[config.mk]
export PLATFORM = ihp-sg13g2
export DESIGN_NAME = comp_sweep_driver_flat
export DESIGN_NICKNAME = d
export VERILOG_FILES = /design/src/rtl/comp_sweep_pkg.sv /design/src/rtl/comp_sweep_driver_if.sv /design/src/rtl/comp_sweep_driver_hold_counter.sv /design/src/rtl/comp_sweep_driver.sv /design/src/flat_wrapper.sv
export SDC_FILE = /design/constraint.sdc
export NUM_CORES = 1
export LEC_CHECK = 0
export ABC_CLOCK_PERIOD_IN_PS = 1640
export BUFFER_PORTS_ARGS = -buffer_cell sg13g2_buf_2
export CORE_UTILIZATION = 40
export DETAILED_ROUTE_END_ITERATION = 7
export PLACE_DENSITY_LB_ADDON = 0.05
export RECOVER_POWER = 25
export SLEW_MARGIN = 20
export SYNTH_ARGS = -nofsm -noshare
export SYNTH_HDL_FRONTEND = slang
export SYNTH_SLANG_ARGS = --single-unit
[constraint.sdc]
create_clock -name clk -period 1.64 [get_ports clk]
set_input_delay 0.246 -clock clk [delete_from_list [all_inputs] [get_ports clk]]
set_output_delay 0.246 -clock clk [all_outputs]
set_load 0.1 [all_outputs]
[src/rtl/comp_sweep_pkg.sv]
// Shared types and constants for the comparator sweep driver.
package comp_sweep_pkg;

  typedef enum logic [1:0] {IDLE, SWEEP, DONE} sweep_state_t;

  localparam int unsigned N_CODES   = 16;
  localparam logic [3:0]  B_DEFAULT = 4'b0011;
  localparam logic [3:0]  LAST_CODE = 4'(N_CODES - 1);

endpackage

[src/rtl/comp_sweep_driver_if.sv]
// Comparator-side bus: code bits a..d and constant B out, comparator result Q back.
interface comp_sweep_driver_if;

  logic       a;
  logic       b;
  logic       c;
  logic       d;
  logic [3:0] B;
  logic       q_in;

  modport master (output a, b, c, d, B, input q_in);
  modport slave  (input a, b, c, d, B, output q_in);

endinterface

[src/rtl/comp_sweep_driver_hold_counter.sv]
// Per-code hold counter: counts 0..HOLD_CYCLES-1 while enabled, strobes on the last cycle.
module sweep_hold_counter #(
  parameter int unsigned HOLD_CYCLES = 5
) (
  input  logic clk,
  input  logic rst_n,
  input  logic clear,
  input  logic en,
  output logic last
);

  localparam int unsigned     W        = $clog2(HOLD_CYCLES);
  localparam logic [W-1:0]    LAST_CNT = W'(HOLD_CYCLES - 1);

  logic [W-1:0] cnt;

  assign last = en && (cnt == LAST_CNT);

  always_ff @(posedge clk or negedge rst_n) begin
    if (!rst_n) begin
      cnt <= '0;
    end else if (clear) begin
      cnt <= '0;
    end else if (en) begin
      cnt <= last ? '0 : cnt + 1'b1;
    end
  end

endmodule

[src/rtl/comp_sweep_driver.sv]
// Sweeps all 16 comparator input codes, captures Q per code into a truth table and checks it.
module comp_sweep_driver
  import comp_sweep_pkg::*;
#(
  parameter int unsigned HOLD_CYCLES = 5,
  parameter logic [3:0]  B_RESET     = B_DEFAULT
) (
  input  logic                clk,
  input  logic                rst_n,
  input  logic                start,
  input  logic                abort,
  input  logic [3:0]          const_b,
  input  logic [N_CODES-1:0]  exp_table,
  comp_sweep_driver_if.master cmp,
  output logic                busy,
  output logic                done,
  output logic                pass,
  output logic [N_CODES-1:0]  truth_table,
  output logic [4:0]          ones_count
);

  sweep_state_t       state, state_next;
  logic [3:0]         code;
  logic [3:0]         b_reg;
  logic               hold_last;
  logic               go, quit, smp, finish;
  logic [N_CODES-1:0] table_final;

  sweep_hold_counter #(.HOLD_CYCLES(HOLD_CYCLES)) u_hold (
    .clk   (clk),
    .rst_n (rst_n),
    .clear (go | quit),
    .en    (state == SWEEP),
    .last  (hold_last)
  );

  // Code bits and B come straight from flops so the comparator sees clean edges.
  assign cmp.a = code[3];
  assign cmp.b = code[2];
  assign cmp.c = code[1];
  assign cmp.d = code[0];
  assign cmp.B = b_reg;

  assign busy = (state == SWEEP);
  assign done = (state == DONE);

  // Pass compares against the table including the sample being written this edge.
  assign table_final = truth_table | ({{(N_CODES-1){1'b0}}, cmp.q_in} << code);

  always_ff @(posedge clk or negedge rst_n) begin
    if (!rst_n) state <= IDLE;
    else        state <= state_next;
  end

  always_comb begin
    state_next = state;
    go         = 1'b0;
    quit       = 1'b0;
    smp        = 1'b0;
    finish     = 1'b0;
    unique case (state)
      IDLE: begin
        if (start && !abort) begin
          go         = 1'b1;
          state_next = SWEEP;
        end
      end
      SWEEP: begin
        if (abort) begin
          quit       = 1'b1;
          state_next = IDLE;
        end else if (hold_last) begin
          smp = 1'b1;
          if (code == LAST_CODE) begin
            finish     = 1'b1;
            state_next = DONE;
          end
        end
      end
      DONE: begin
        if (abort) begin
          quit       = 1'b1;
          state_next = IDLE;
        end else if (start) begin
          go         = 1'b1;
          state_next = SWEEP;
        end
      end
      default: state_next = IDLE;
    endcase
  end

  always_ff @(posedge clk or negedge rst_n) begin
    if (!rst_n) begin
      code        <= '0;
      b_reg       <= B_RESET;
      pass        <= 1'b0;
      truth_table <= '0;
      ones_count  <= '0;
    end else if (go) begin
      code        <= '0;
      b_reg       <= const_b;
      pass        <= 1'b0;
      truth_table <= '0;
      ones_count  <= '0;
    end else if (quit) begin
      code <= '0;
      pass <= 1'b0;
    end else if (smp) begin
      truth_table <= table_final;
      ones_count  <= ones_count + 5'(cmp.q_in);
      if (finish) pass <= (table_final == exp_table);
      else        code <= code + 1'b1;
    end
  end

endmodule

[src/flat_wrapper.sv]
// flat-port wrapper written by rule: the top's interface ports become plain ports
module comp_sweep_driver_flat import comp_sweep_pkg::*;
#(
  parameter int unsigned HOLD_CYCLES = 5,
  parameter logic [3:0]  B_RESET     = B_DEFAULT
)
  (clk, rst_n, start, abort, const_b, exp_table, busy, done, pass, truth_table, ones_count, cmp_a, cmp_b, cmp_c, cmp_d, cmp_B, cmp_q_in);
  comp_sweep_driver_if cmp_i ();
  input  logic clk;
  input  logic rst_n;
  input  logic start;
  input  logic abort;
  input  logic [3:0] const_b;
  input  logic [N_CODES-1:0] exp_table;
  output logic busy;
  output logic done;
  output logic pass;
  output logic [N_CODES-1:0] truth_table;
  output logic [4:0] ones_count;
  output wire logic [$bits(cmp_i.a)-1:0] cmp_a;
  output wire logic [$bits(cmp_i.b)-1:0] cmp_b;
  output wire logic [$bits(cmp_i.c)-1:0] cmp_c;
  output wire logic [$bits(cmp_i.d)-1:0] cmp_d;
  output wire logic [$bits(cmp_i.B)-1:0] cmp_B;
  input wire logic [$bits(cmp_i.q_in)-1:0] cmp_q_in;
  assign cmp_a = cmp_i.a;
  assign cmp_b = cmp_i.b;
  assign cmp_c = cmp_i.c;
  assign cmp_d = cmp_i.d;
  assign cmp_B = cmp_i.B;
  assign cmp_i.q_in = cmp_q_in;
  comp_sweep_driver #(.HOLD_CYCLES(HOLD_CYCLES), .B_RESET(B_RESET)) u_core (.clk(clk), .rst_n(rst_n), .start(start), .abort(abort), .const_b(const_b), .exp_table(exp_table), .cmp(cmp_i), .busy(busy), .done(done), .pass(pass), .truth_table(truth_table), .ones_count(ones_count));
endmodule
[ihp-sg13g2_excerpts/config.mk]
# From ihp-sg13g2/config.mk (excerpt)
# A value set with ?= is a default, which the design's own settings replace.
export DONT_USE_CELLS += \
sg13g2_lgcp_1 \
sg13g2_sighold \
sg13g2_slgcp_1 \
sg13g2_dfrbp_2
export IO_PLACER_V ?= Metal2
export IO_PLACER_H ?= Metal3
export MIN_ROUTING_LAYER    ?= Metal2
export MAX_ROUTING_LAYER    ?= Metal5
[ihp-sg13g2_excerpts/tech.lef]
# From ihp-sg13g2/lef/sg13g2_tech.lef (excerpt)
LAYER Metal1
  TYPE ROUTING ;
  DIRECTION HORIZONTAL ;
  PITCH 0.42 ;
  WIDTH 0.16 ;
END Metal1
LAYER Metal2
  TYPE ROUTING ;
  DIRECTION VERTICAL ;
  PITCH 0.48 ;
  WIDTH 0.20 ;
END Metal2
LAYER Metal3
  TYPE ROUTING ;
  DIRECTION HORIZONTAL ;
  PITCH 0.42 ;
  WIDTH 0.20 ;
END Metal3
LAYER Metal4
  TYPE ROUTING ;
  DIRECTION VERTICAL ;
  PITCH 0.48 ;
  WIDTH 0.20 ;
END Metal4
LAYER Metal5
  TYPE ROUTING ;
  DIRECTION HORIZONTAL ;
  PITCH 0.42 ;
  WIDTH 0.20 ;
END Metal5
# From ihp-sg13g2/lef/sg13g2_stdcell.lef (excerpt)
SITE CoreSite
  CLASS CORE ;
  SIZE 0.48 BY 3.78 ;
END CoreSite
[ihp-sg13g2_excerpts/setRC.tcl]
# From ihp-sg13g2/setRC.tcl (excerpt)
# kohm/um and pF/um, for estimates until the routed wires are extracted.
set_layer_rc -layer Metal2 -resistance 2.53519E-03 -capacitance 1.69121E-04
set_layer_rc -layer Metal3 -resistance 1.54329E-03 -capacitance 1.82832E-04
set_layer_rc -layer Metal4 -resistance 6.31424E-04 -capacitance 1.66454E-04
set_layer_rc -layer Metal5 -resistance 6.84051E-04 -capacitance 8.57431E-05
set_wire_rc -signal -resistance 2.07259E-03 -capacitance 1.73072E-04
set_wire_rc -clock -resistance 2.48603E-03 -capacitance 1.44812E-04
[ihp-sg13g2_excerpts/cells.lib]
/* Excerpt of the cell library that the flow read, with its values unchanged. Cells: for some kinds
   of gate, the type with the most total area after synthesis (run 1). It also covers part of the
   worst setup path after layout (run 1). Delay tables are given for some arcs of that path, cut to
   the rows and columns near its slews and loads. Everything else is left out. */
/* ihp-sg13g2/lib/sg13g2_stdcell_typ_1p20V_25C.lib */
library (sg13g2_stdcell_typ_1p20V_25C) {
  delay_model : table_lookup;
  capacitive_load_unit (1,pf);
  leakage_power_unit : "1pW";
  time_unit : "1ns";
  voltage_unit : "1V";
  input_threshold_pct_fall : 50;
  input_threshold_pct_rise : 50;
  nom_temperature : 25;
  nom_voltage : 1.2;
  output_threshold_pct_fall : 50;
  output_threshold_pct_rise : 50;
  slew_lower_threshold_pct_fall : 20;
  slew_lower_threshold_pct_rise : 20;
  slew_upper_threshold_pct_fall : 80;
  slew_upper_threshold_pct_rise : 80;
  operating_conditions (sg13g2_stdcell_typ_1p20V_25C) {
    process : 1;
    temperature : 25;
    voltage : 1.2;
  }
  lu_table_template (TIMING_DELAY_7x7ds1) {
    variable_1 : input_net_transition;
    variable_2 : total_output_net_capacitance;
  }
  cell (sg13g2_a21oi_1) {
    area : 9.072;
    cell_leakage_power : 114.477;
    pin (Y) {
      direction : "output";
      function : "!((A1*A2)+B1)";
    }
    pin (A1) {
      direction : "input";
      capacitance : 0.00301392;
      rise_capacitance : 0.00298592;
      fall_capacitance : 0.00304192;
    }
    pin (A2) {
      direction : "input";
      capacitance : 0.00304949;
      rise_capacitance : 0.00309582;
      fall_capacitance : 0.00300316;
    }
    pin (B1) {
      direction : "input";
      capacitance : 0.00287829;
      rise_capacitance : 0.0029488;
      fall_capacitance : 0.00280779;
    }
  }
  cell (sg13g2_dfrbpq_1) {
    area : 48.9888;
    cell_leakage_power : 510.516;
    pin (Q) {
      direction : "output";
      function : "IQ";
      timing () {
        related_pin : "CLK";
        timing_sense : non_unate;
        timing_type : rising_edge;
        cell_fall (TIMING_DELAY_7x7ds1) {
          index_1 ("0.0186, 0.0966");
          index_2 ("0.001, 0.0234, 0.039");
          values ( \
            "0.154285, 0.209118, 0.243731", \
            "0.191894, 0.246853, 0.281603" \
          );
        }
      }
    }
    pin (CLK) {
      direction : "input";
      capacitance : 0.00276968;
      rise_capacitance : 0.00296935;
      fall_capacitance : 0.00253673;
    }
    pin (D) {
      direction : "input";
      capacitance : 0.00141962;
      rise_capacitance : 0.00140953;
      fall_capacitance : 0.00142972;
    }
    pin (RESET_B) {
      direction : "input";
      capacitance : 0.00508666;
      rise_capacitance : 0.00509659;
      fall_capacitance : 0.00507838;
    }
    ff (IQ,IQN) {
      clear : "RESET_B'";
      clocked_on : "CLK";
      next_state : "D";
    }
  }
  cell (sg13g2_nand4_1) {
    area : 10.8864;
    pin (Y) {
      direction : "output";
      function : "!(A*B*C*D)";
      timing () {
        related_pin : "C";
        timing_sense : negative_unate;
        timing_type : combinational;
        cell_fall (TIMING_DELAY_7x7ds1) {
          index_1 ("0.3294, 0.6408");
          index_2 ("0.001, 0.0234");
          values ( \
            "0.149237, 0.359991", \
            "0.184844, 0.43981" \
          );
        }
      }
    }
    pin (A) {
      direction : "input";
      capacitance : 0.00287103;
      rise_capacitance : 0.00290247;
      fall_capacitance : 0.00283958;
    }
    pin (B) {
      direction : "input";
      capacitance : 0.00301034;
      rise_capacitance : 0.00310698;
      fall_capacitance : 0.00291369;
    }
    pin (C) {
      direction : "input";
      capacitance : 0.00302907;
      rise_capacitance : 0.00313842;
      fall_capacitance : 0.00291972;
    }
    pin (D) {
      direction : "input";
      capacitance : 0.00299934;
      rise_capacitance : 0.00312127;
      fall_capacitance : 0.00287742;
    }
  }
  cell (sg13g2_nor2_1) {
    area : 7.2576;
    cell_leakage_power : 82.9235;
    pin (Y) {
      direction : "output";
      function : "!(A+B)";
    }
    pin (A) {
      direction : "input";
      capacitance : 0.00304068;
      rise_capacitance : 0.00301218;
      fall_capacitance : 0.00306918;
    }
    pin (B) {
      direction : "input";
      capacitance : 0.00291906;
      rise_capacitance : 0.00299277;
      fall_capacitance : 0.00284534;
    }
  }
  cell (sg13g2_nor4_2) {
    area : 21.7728;
    pin (Y) {
      direction : "output";
      function : "!(A+B+C+D)";
      timing () {
        related_pin : "C";
        timing_sense : negative_unate;
        timing_type : combinational;
        cell_rise (TIMING_DELAY_7x7ds1) {
          index_1 ("0.0186, 0.0966");
          index_2 ("0.001, 0.0468, 0.078");
          values ( \
            "0.0914896, 0.366506, 0.550948", \
            "0.115165, 0.392629, 0.577629" \
          );
        }
      }
    }
    pin (A) {
      direction : "input";
      capacitance : 0.00575888;
      rise_capacitance : 0.00569235;
      fall_capacitance : 0.0058254;
    }
    pin (B) {
      direction : "input";
      capacitance : 0.00571716;
      rise_capacitance : 0.00569981;
      fall_capacitance : 0.0057345;
    }
    pin (C) {
      direction : "input";
      capacitance : 0.00567206;
      rise_capacitance : 0.00570015;
      fall_capacitance : 0.00564397;
    }
    pin (D) {
      direction : "input";
      capacitance : 0.00553397;
      rise_capacitance : 0.00571868;
      fall_capacitance : 0.00534926;
    }
  }
  cell (sg13g2_o21ai_1) {
    area : 9.072;
    pin (Y) {
      direction : "output";
      function : "!((A1+A2)*B1)";
      timing () {
        related_pin : "A1";
        timing_sense : negative_unate;
        timing_type : combinational;
        cell_rise (TIMING_DELAY_7x7ds1) {
          index_1 ("0.0186, 0.0966, 0.174");
          index_2 ("0.001, 0.0234");
          values ( \
            "0.0668415, 0.223627", \
            "0.0953483, 0.256032", \
            "0.113884, 0.283765" \
          );
        }
      }
    }
    pin (A1) {
      direction : "input";
      capacitance : 0.00337155;
      rise_capacitance : 0.00346418;
      fall_capacitance : 0.00327892;
    }
    pin (A2) {
      direction : "input";
      capacitance : 0.0033406;
      rise_capacitance : 0.00352754;
      fall_capacitance : 0.00315366;
    }
    pin (B1) {
      direction : "input";
      capacitance : 0.00320963;
      rise_capacitance : 0.00329962;
      fall_capacitance : 0.00311964;
    }
  }
  cell (sg13g2_xor2_1) {
    area : 14.5152;
    cell_leakage_power : 184.817;
    pin (X) {
      direction : "output";
      function : "(A^B)";
    }
    pin (A) {
      direction : "input";
      capacitance : 0.00574527;
      rise_capacitance : 0.00581365;
      fall_capacitance : 0.00567688;
    }
    pin (B) {
      direction : "input";
      capacitance : 0.00513561;
      rise_capacitance : 0.00521677;
      fall_capacitance : 0.00505445;
    }
  }
}
# Word level (Yosys, flattened, before mapping)
# Index checks and enable logic that the tools add are counted.
# op_classes
div	0
n_reduce_logical	13
mul	0
n_lt_le_gt_ge	0
shifts	1
addsub	3
eq_ne	11
mux	37
bitwise	2
# ops
operator	count
two-way mux 16 bit	3
equality test 16 bit	1
two-way mux 1 bit	16
two-way mux 4 bit	4
OR 16 bit	1
left shift 1 x 4 -> 16 bit	1
two-way mux 5 bit	3
two-way mux 2 bit	6
two-way mux 3 bit	3
inequality test 3 x 2 -> 1 bit, second input constant	2
one-hot mux 2 bit (3 select lines)	1
AND reduction 2 bit	3
nonzero test 3 bit	2
adder 5 x 1 -> 5 bit	1
adder 4 x 1 -> 4 bit, second input constant	1
equality test 4 bit, second input constant	1
inequality test 2 x 1 -> 1 bit, second input constant	2
AND reduction 4 bit	1
nonzero test 2 bit	2
adder 3 x 1 -> 3 bit, second input constant	1
equality test 3 bit, second input constant	1
inequality test 3 x 1 -> 1 bit, second input constant	1
inequality test 3 bit, second input constant	1
equality test 2 x 1 -> 1 bit, second input constant	1
7 further kinds	8
# word_totals
input_bits	25
n_memories	0
regBits	35
elab_cells	74
out_inout_bits	32
ram_bits	0
latch_bits	0
rom_bits	0

# Logic depth before layout (Yosys ltp)
# Gate-level depths: netlist (run 1).
# logic_depth
depth_word	9
ltp_mapped	8
ltp_nobuf	7

# Cells and area by module
# A second synthesis (run 1) with hierarchy kept.
# hier_totals
hier_cells	218
area_unflattened_um2	3517.9
# modules_own_cells
mod	n_inst	seq_area_each_um2	cells_per_inst	area_each_um2
comp_sweep_driver	1	1567.6	199	3220.4
sweep_hold_counter	1	147.0	19	297.5

# Least setup slack after synthesis (run 1)
# Ideal clock, no wire load.
# synth_path
path_type	reg-to-reg
from	register u_core.code[3]
to	register u_core.pass
path_slack_ns	0.118
path_buffers	2
synth_period_minus_slack_ns	1.522
setup_time_ns	0.129
path_stages_with_launch	8
required_time_ns	1.511
t_arrival_ns	1.393
cell_sequence	dfrbpq_1 -> buf_1 -> and2_1 -> buf_2 -> nand4_1 -> nor3_1 -> nand4_1 -> o21ai_1
# synth_via
elab_chain_len	7
elab_cells_between_ends	14
cone_classes	2 x eq/ne; 1 x shift; 8 x mux; 1 x bitwise; 2 x reduce/logical
# synth_rtl
item	line	source
start: declaration	comp_sweep_driver.sv:23	logic [3:0] code;
start signal: assignment	comp_sweep_driver.sv:113	else code <= code + 1'b1;
left shift 1 x 4 -> 16 bit / equality test 4 bit (equally long branches)	comp_sweep_driver.sv:48, comp_sweep_driver.sv:74	
OR 16 bit / two-way mux 1 bit (equally long branches)	comp_sweep_driver.sv:48, comp_sweep_driver.sv:74	
equality test 16 bit / two-way mux 1 bit (equally long branches)	comp_sweep_driver.sv:112, comp_sweep_driver.sv:72	
two-way mux 1 bit, on equally long branches	comp_sweep_driver.sv:112, comp_sweep_driver.sv:69	
two-way mux 1 bit, on equally long branches	comp_sweep_driver.sv:109, comp_sweep_driver.sv:61	
two-way mux 1 bit / nonzero test 3 bit (equally long branches)	--	
two-way mux 1 bit / AND reduction 2 bit (equally long branches)	--	
end signal: assignment	comp_sweep_driver.sv:112	if (finish) pass <= (table_final == exp_table);
end: declaration	comp_sweep_driver.sv:17	output logic pass,
# Several ways; a longest one is shown, not always the timed one. The select of a mux whose other input is x is not followed.
# A chain may end at the register's enable or synchronous reset.

# Worst setup path in the final report (run 1)
# layout_path
from	register u_core.state[1]
to	register u_core.pass
# layout_via
elab_chain_len	7
elab_cells_between_ends	18
cone_classes	2 x eq/ne; 10 x mux; 6 x reduce/logical
# layout_rtl
item	line	source
start: declaration	comp_sweep_driver.sv:22	sweep_state_t state, state_next;
start signal: assignment	comp_sweep_driver.sv:52	else state <= state_next;
equality test 2 x 1 -> 1 bit	comp_sweep_driver.sv:33, comp_sweep_driver.sv:61	
logical AND 1 bit	comp_sweep_driver_hold_counter.sv:17	assign last = en && (cnt == LAST_CNT);
two-way mux 1 bit	comp_sweep_driver.sv:72	end else if (hold_last) begin
two-way mux 1 bit	comp_sweep_driver.sv:69	if (abort) begin
two-way mux 1 bit	comp_sweep_driver.sv:61	unique case (state)
nonzero test 3 bit (no source line)	--	
AND reduction 2 bit (no source line)	--	
# Several ways; a longest one is shown, not always the timed one.

# Use of the excerpt's cells after synthesis (run 1)
# synth_cells_by_type
cell	count	total_area_um2
dfrbpq_1	35	1714.6
a21oi_1	31	281.2
nor2_1	32	232.2
xor2_1	12	174.2
o21ai_1	11	99.8
nand4_1	5	54.4
nor4_2	1	21.8
types not in the excerpt (21)	89	850.9
total	216	3429.2

# Slew, load and delay along the final worst setup path (run 1)
# Extracted parasitics: loads include the wires, and delays are computed at the effective capacitance, not at the whole load.
# layout_path_start
path_type	reg-to-reg
launch_clk_at_ns	0.2188
# layout_arcs
cell	arc	edge_in_out	wire_delay_in_ns	in_slew_ns	load_pF	arc_delay_ns
dfrbpq_1	CLK->Q	rise->fall	0.0000	0.0390	0.0132	0.1940
nand2b_2	A_N->Y	fall->fall	0.0001	0.0488	0.0221	0.1468
nor4_2	C->Y	fall->rise	0.0002	0.0851	0.0380	0.3353
nand4_1	C->Y	rise->fall	0.0008	0.3655	0.0101	0.2412
nor3_1	A->Y	fall->rise	0.0001	0.1701	0.0044	0.1488
nand4_1	D->Y	rise->fall	0.0000	0.1016	0.0047	0.1401
o21ai_1	A1->Y	fall->rise	0.0000	0.0906	0.0022	0.1020
# layout_path_end
t_arrival_ns	1.5283
required_time_ns	1.7335
path_slack_ns	0.2052

==> summary.txt, run 1 <==
STA
  • Pins over their fanout limit: 0
  • Fin crit period: 1430 ps
  • Max_slew headroom: between 80 and 90%
  • RSZ-0062 raised after global routing: false
  • Final setup violation count: 0
  • Setup_tns: 0 ps
  • Max Clk Rate: about 700 MHz
  • Worst-margin pin slew: 365 ps
  • Final hold violations: 0
  • Crit share post-route: 87.5%
  • Final Max Tran Viols: 0
  • Min Hold Slack: ~160 ps
  • Setup Skew: 7.83 ps

Synthesis
  • Post-synth top area cell: dfrbpq_1
  • Synth top cells by count: dfrbpq_1 (35), nor2_1 (32), a21oi_1 (31), inv_1 (15), xor2_1 (12)
  • Yosys reg bits: 35
  • Synth area leaders: dfrbpq_1 (50%), a21oi_1 (8.2%), nor2_1 (6.8%)
  • Yosys top cell area share: between 50% and 60%
  • Distinct cells, synth: 28
  • Syn Area/Cell: around 16 um2
  • Most common cell in the netlist: dfrbpq_1
  • Yosys warns: 1
  • Sequential share of the synthesized area: about half
  • Post-Synthesis Cell Area: around 3400 um2
  • Primary FF master, synth: dfrbpq_1
  • Net count after synthesis: about 240
  • Synth Instances: roughly 220

Worst setup path
  • CP delay by family, top: simple AND/OR/NAND/NOR gates
  • Worst path cell trace: nand2b_2 -> nor4_2 -> nand4_1 -> nor3_1 -> nand4_1 -> o21ai_1
  • Startpoint Class: flop
  • Worst setup EP type: flop
  • CP most frequent cell: nand4_1
  • Crit path kind: flop to flop
  • Critical Path Fanout Max: 8
  • Buffers plus inverters on the worst setup path: 0
  • Critical Path AT: 1530 ps
  • Crit path largest cell delay: between 300 and 400 ps
  • Slowest CP cell: nor4_2
  • Critical Path RT: ~1700 ps

Clock tree
  • CTS root buf: buf_4
  • CTS sink count: 35
  • Clock Latency Late Sink: between 200 and 250 ps
  • Cts hold-fix bufs: 0
  • Reg clk slew, reported paths: about 40 ps
  • TritonCTS clock tree: done
  • # Post-CTS Setup Buffers: 0
  • Resize count post-CTS: 0
  • H-tree depth: 3
  • Total CTS buffers: 9
  • CTS Buffer Depth: 2

Power and ir drop
  • Max rail drop VDD: roughly 4 mV
  • Internal power: about 1.5 mW
  • Switching share of power: 20.2%
  • Power per Cell Area: roughly 440 nW/um2
  • Sequential power share: roughly 66%
  • Clk pwr share: roughly 22%
  • Pleak: about 270 nW
  • Comb pwr share: 12.1%
  • P_sw: between 300 and 400 uW

Run status
  • Status: completed

Die
  • Tap cell count: 0
  • Top Ports: 57
  • Core ar.: 8360 um2
  • Die Width: between 100 and 150 um
  • Die Footprint: 16300 um2
  • Row cnt: 24
  • DIE HEIGHT: around 130 um
  • Initial Utilization: around 41%

Layout
  • Post-route cell area: between 4000 and 5000 um2
  • Ratio of cells with drive above 1 in the final layout: between 20% and 30%
  • Number of diodes: 0
  • Layout net count: approximately 320
  • Area Overhead vs Synth: 21.3%
  • Fillers: between 500 and 600

Route
  • DRC viols: 0
  • Router iterations before antenna repair: 4
  • WL Metal3: between 3000 and 4000 um
  • Iter 0 DRT Violations: 100
  • Via count: 1683
  • Aggregate routed wire length: between 7000 and 8000 um
  • Vias per std cell: approximately 5.7
  • DR WL/cell: approximately 25 um
  • Routed length on Metal2: around 3500 um
  • Antenna Violating Nets Remaining: 0
  • DR WL Metal4: between 80 and 90 um

GRT
  • Remaining Overflow, GRT: 0
  • First-pass GRT wire length: approximately 12000 um
  • Initial antenna violation count: 0
  • Vias in the first global route: between 1.5k and 2k
  • Aggregate global-route resource usage: under 10%
  • Largest net degree at the start of global routing: 9

Place
  • RD Place Congestion: approximately 0.5
  • DP Area: about 4000 um2
  • PortBufs: 56
  • HPWL after DPL: ~6000 um

Run
  • Maximum capacitance violations: 0

Min path
  • Hold WC Path Type: input pin to flop
## metal layers
layer   track usage (%)  share of wire [%]  up-vias
Metal3             11.7                 50       10
Metal4                0                1.2        2
Metal1                -                  -      905
Metal5                0              0.041        -
Metal2             15.4                 48      766
## stage by stage
stage          setup slack [ps]  power [mW]  util (%)  cells
6_report                    205        1.85      49.7    295
5_1_grt                    88.7        1.92      49.7    295
4_1_cts                     214        1.86      49.8    295
3_5_place_dp                216        1.45      47.9    281
3_3_place_gp                266        1.45      47.9    281
2_1_floorplan               118        1.38         -    216
## placed cells by master (no fill, tap or decap), drive strengths merged, types with 8 or more instances in the layout
cell type / count
a21oi: 32
and2: 11
buf: 83
dfrbpq: 35
inv: 20
nand2: 9
nor2: 32
o21ai: 11
xnor2: 8
xor2: 12
## power groups by stage
stage          Combinational, mW  Clock (mW)  Sequential, mW
2_1_floorplan              0.113           0            1.26
3_3_place_gp               0.224           0            1.23
3_5_place_dp               0.226           0            1.23
4_1_cts                    0.225       0.425            1.21
5_1_grt                    0.240       0.463            1.22
6_report                   0.223       0.412            1.21
## logic make-up after synthesis
group	share of synthesized area, %
buffers and inverters	4.39
flip-flops	50.0
AO/OA/AOI/OAI	13.0
XOR/XNOR	8.47
multiplexers	1.59
AND/OR/NAND/NOR	22.5
## worst paths after layout
check                                       start  slack, ps  cells past startpoint                endpoint
max in group asynchronous                   rst_n        910                      3          u_core.code[3]
setup reg to reg                  u_core.state[1]        210                      6             u_core.pass
hold / removal                         const_b[1]        160                      2         u_core.cmp.B[1]
hold reg to reg            u_core.truth_table[13]        300                      2  u_core.truth_table[13]
setup / recovery                  u_core.state[1]        210                      6             u_core.pass
min in group asynchronous                   rst_n        320                      1         u_core.cmp.B[3]
## final cells by class
type	count	area (um2)	area share (%)
multi-input combinational	157	1560	37.6
clock buffer	9	131	3.14
timing repair buffer	74	640	15.4
sequential	35	1710	41.2
inverter	15	81.6	1.96
clock inverter	5	27.2	0.654
## registers in the layout, summed over array words and instances, names as in the netlist
name / flops
u_core.u_hold.cnt: 3
u_core.state: 2
u_core.truth_table: 16
u_core.pass: 1
u_core.cmp.B: 4
u_core.ones_count: 5
u_core.code: 4
(Power assumes the default switching activity.)
==> run 2, diff against run 1 <==
ABC_CLOCK_PERIOD_IN_PS = 1850   (was 1640)
clock period = 1.85 ns   (was 1.64 ns; I/O delays follow)
==> run 2 against run 1 <==
Sequential cell count unchanged. Global-route usage rose by 0.064 points. Via count decreased by 2.4%. Critical path depth rose by 1. Register-to-register slack gained 240 ps. Die area stayed put. Utilization down 0.13 points. Fmax increased by 2.2%.
==> summary.txt, run 2 (synthesis results as in run 1) <==
Worst setup path
  • Critical Path RT: 1960 ps (+230 ps)
  • R2r endpoint: u_core.truth_table[11]
  • Critical Path Fanout Max: 7 (-1)
  • Crit path kind: flop to flop
  • Worst setup EP type: flop
  • Slowest CP cell: nor4_2
  • Critical Path AT: 1510 ps (-20 ps)
  • Reg-to-Reg Start: u_core.state[1]
  • R2r setup slk: 450 ps (+240 ps)
  • Worst path cell trace: nand2b_2 -> nor4_2 -> buf_1 -> and2_1 -> and3_2 -> a21oi_1 -> nor2_1
  • Startpoint Class: flop
  • Worst R2R Path Depth: 7 (+1)
  • Crit path largest cell delay: 230 ps (-110 ps)

Run status
  • Status: completed

Power and ir drop
  • Pleak: 276 nW (+0.48%)
  • Comb pwr share: 12.0% (about the same)
  • Internal power: 1.31 mW (-11%)
  • Max rail drop VDD: 2.65 mV (-32%)
  • Power per Cell Area: 396 nW/um2 (-11%)
  • Clk pwr share: 22.6% (+0.3 points)
  • P_sw: 338 uW (-9.3%)
  • Switching share of power: 20.6% (+0.38 points)
  • Sequential power share: 65.4% (-0.3 points)

Die
  • Core ar.: 8360 um2 (unchanged)
  • Row cnt: 24 (unchanged)
  • Die Footprint: 16300 um2 (unchanged)
  • Top Ports: 57 (unchanged)
  • DIE HEIGHT: 128 um (unchanged)
  • Die Width: 128 um (unchanged)
  • Tap cell count: 0 (unchanged)
  • Initial Utilization: 41.0% (unchanged)

STA
  • Final hold violations: 0 (unchanged)
  • Setup Skew: 7.24 ps (-0.596 ps)
  • Final setup violation count: 0 (unchanged)
  • Setup_tns: 0 ps (unchanged)
  • Max_slew headroom: 84.5% (-0.97 points)
  • Fin crit period: 1400 ps (-30.3 ps)
  • RSZ-0062 raised after global routing: false
  • Max Clk Rate: 712 MHz (+2.2%)
  • Crit share post-route: 75.9% (-12 points)
  • Final Max Tran Viols: 0 (unchanged)
  • Pins over their fanout limit: 0 (unchanged)
  • Worst-margin pin slew: 390 ps (+24.2 ps)

Layout
  • Most frequent cells in the layout: buf_2 (55), dfrbpq_1 (35), nor2_1 (32)
  • Ratio of cells with drive above 1 in the final layout: 24.1% (-0.60 points)
  • Area Overhead vs Synth: 21.0%
  • Max FFs per register: 16 (unchanged)
  • Final core occ: 49.6% (-0.13 points)
  • Layout net count: 316 (-0.32%)
  • Biggest register: u_core.truth_table
  • Top flop regs: u_core.truth_table (16), u_core.ones_count (5)
  • Most common cell after layout, fill and taps aside: buf_2
  • Number of diodes: 0 (unchanged)

Place
  • PortBufs: 56 (unchanged)
  • HPWL after DPL: 5870 um (-1.4%)
  • RD Place Congestion: 0.505 (+0.90%)

Min path
  • WHS Path Cells: 2 (unchanged)
  • Hold WC Path Type: input pin to flop
  • Worst Hold Launch: const_b[0]
  • Hold Path Sink: u_core.cmp.B[0]

Route
  • Vias per std cell: 5.59 (-2.1%)
  • DRC viols: 0 (unchanged)
  • Aggregate routed wire length: 7420 um (+2.0%)
  • Router iterations before antenna repair: 4 (unchanged)
  • Iter 0 DRT Violations: 48 (-52%)
  • Antenna Violating Nets Remaining: 0 (unchanged)
  • DR WL/cell: 25.2 um (+2.3%)
  • Via count: 1642 (-2.4%)

Run
  • Maximum capacitance violations: 0 (unchanged)

Clock tree
  • CTS Buffer Depth: 2 (unchanged)
  • Total CTS buffers: 9 (unchanged)
  • CTS root buf: buf_4
  • TritonCTS clock tree: done
  • CTS sink count: 35 (unchanged)
  • Cts hold-fix bufs: 0 (unchanged)
  • # Post-CTS Setup Buffers: 0 (unchanged)
  • Reg clk slew, reported paths: 40 ps (about the same)
  • Clock Latency Late Sink: 230 ps (about the same)
  • Resize count post-CTS: 0 (unchanged)
  • H-tree depth: 3 (unchanged)

GRT
  • Remaining Overflow, GRT: 0 (unchanged)
  • Largest net degree at the start of global routing: 9 (unchanged)
  • Vias in the first global route: 1826 (-3.1%)
  • Aggregate global-route resource usage: 6.74% (+0.064 points)
  • First-pass GRT wire length: 11600 um (-1.2%)
  • Initial antenna violation count: 0 (unchanged)
run 2: changes by cell type in the layout (fill, tap and decap cells not counted):
cell	change
buf_2	-2
buf_1	+1
run 2: power groups by stage:
stage	Combinational (mW)	Clock, mW	Sequential [mW]
after floorplan	0.0999	0	1.12
after global placement	0.197	0	1.09
after detailed placement	0.198	0	1.09
after CTS	0.198	0.384	1.08
after global routing	0.212	0.417	1.08
final	0.197	0.372	1.08
run 2: area by class of cell:
| class | count | area [um2] |
|---|---|---|
| clock buffers | 9 | 131 |
| clock inverters | 5 | 27.2 |
| fillers | 526 | 4210 |
| inverters | 15 | 81.6 |
| multi-input cells | 157 | 1560 |
| flip-flops and latches | 35 | 1710 |
| repair buffers | 73 | 630 |
run 2: per-layer routing:
| layer | GRT usage [%] | routed length [um] |
|---|---|---|
| Metal5 | 0 | 0 |
| Metal2 | 16.2 | 3780 |
| Metal4 | 0 | 75 |
| Metal3 | 11.3 | 3560 |
run 2: worst max-delay path: cells and delay by family (launching register included):
family | cells | cell delay [ps]
AO/OA/AOI/OAI | 1 | 80
buffers and inverters | 1 | 160
flip-flops | 1 | 200
AND/OR/NAND/NOR | 5 | 850
run 2: through the flow:
| stage | total power, mW | cell area (um2) | setup WS, ps | hold WS (ps) | instances |
|---|---|---|---|---|---|
| 2_1_floorplan | 1.22 | 3430 | 328 | 277 | 216 |
| 3_3_place_gp | 1.29 | 3990 | 280 | 286 | 280 |
| 3_5_place_dp | 1.29 | 3990 | 284 | 289 | 280 |
| 4_1_cts | 1.66 | 4150 | 437 | 163 | 294 |
| 5_1_grt | 1.71 | 4150 | 288 | 150 | 294 |
| 6_report | 1.64 | 4150 | 445 | 170 | 294 |
run 2: how the worst max path moves through the flow:
stage	depth (start not counted)	from	slack, ps	end
after floorplan	7	u_core.code[3]	330	u_core.pass
after global placement	7	cmp_q_in	280	u_core.pass
after detailed placement	7	cmp_q_in	280	u_core.pass
after CTS	7	u_core.state[1]	440	u_core.truth_table[11]
after global routing	7	u_core.state[1]	290	u_core.truth_table[11]
final	7	u_core.state[1]	450	u_core.truth_table[11]
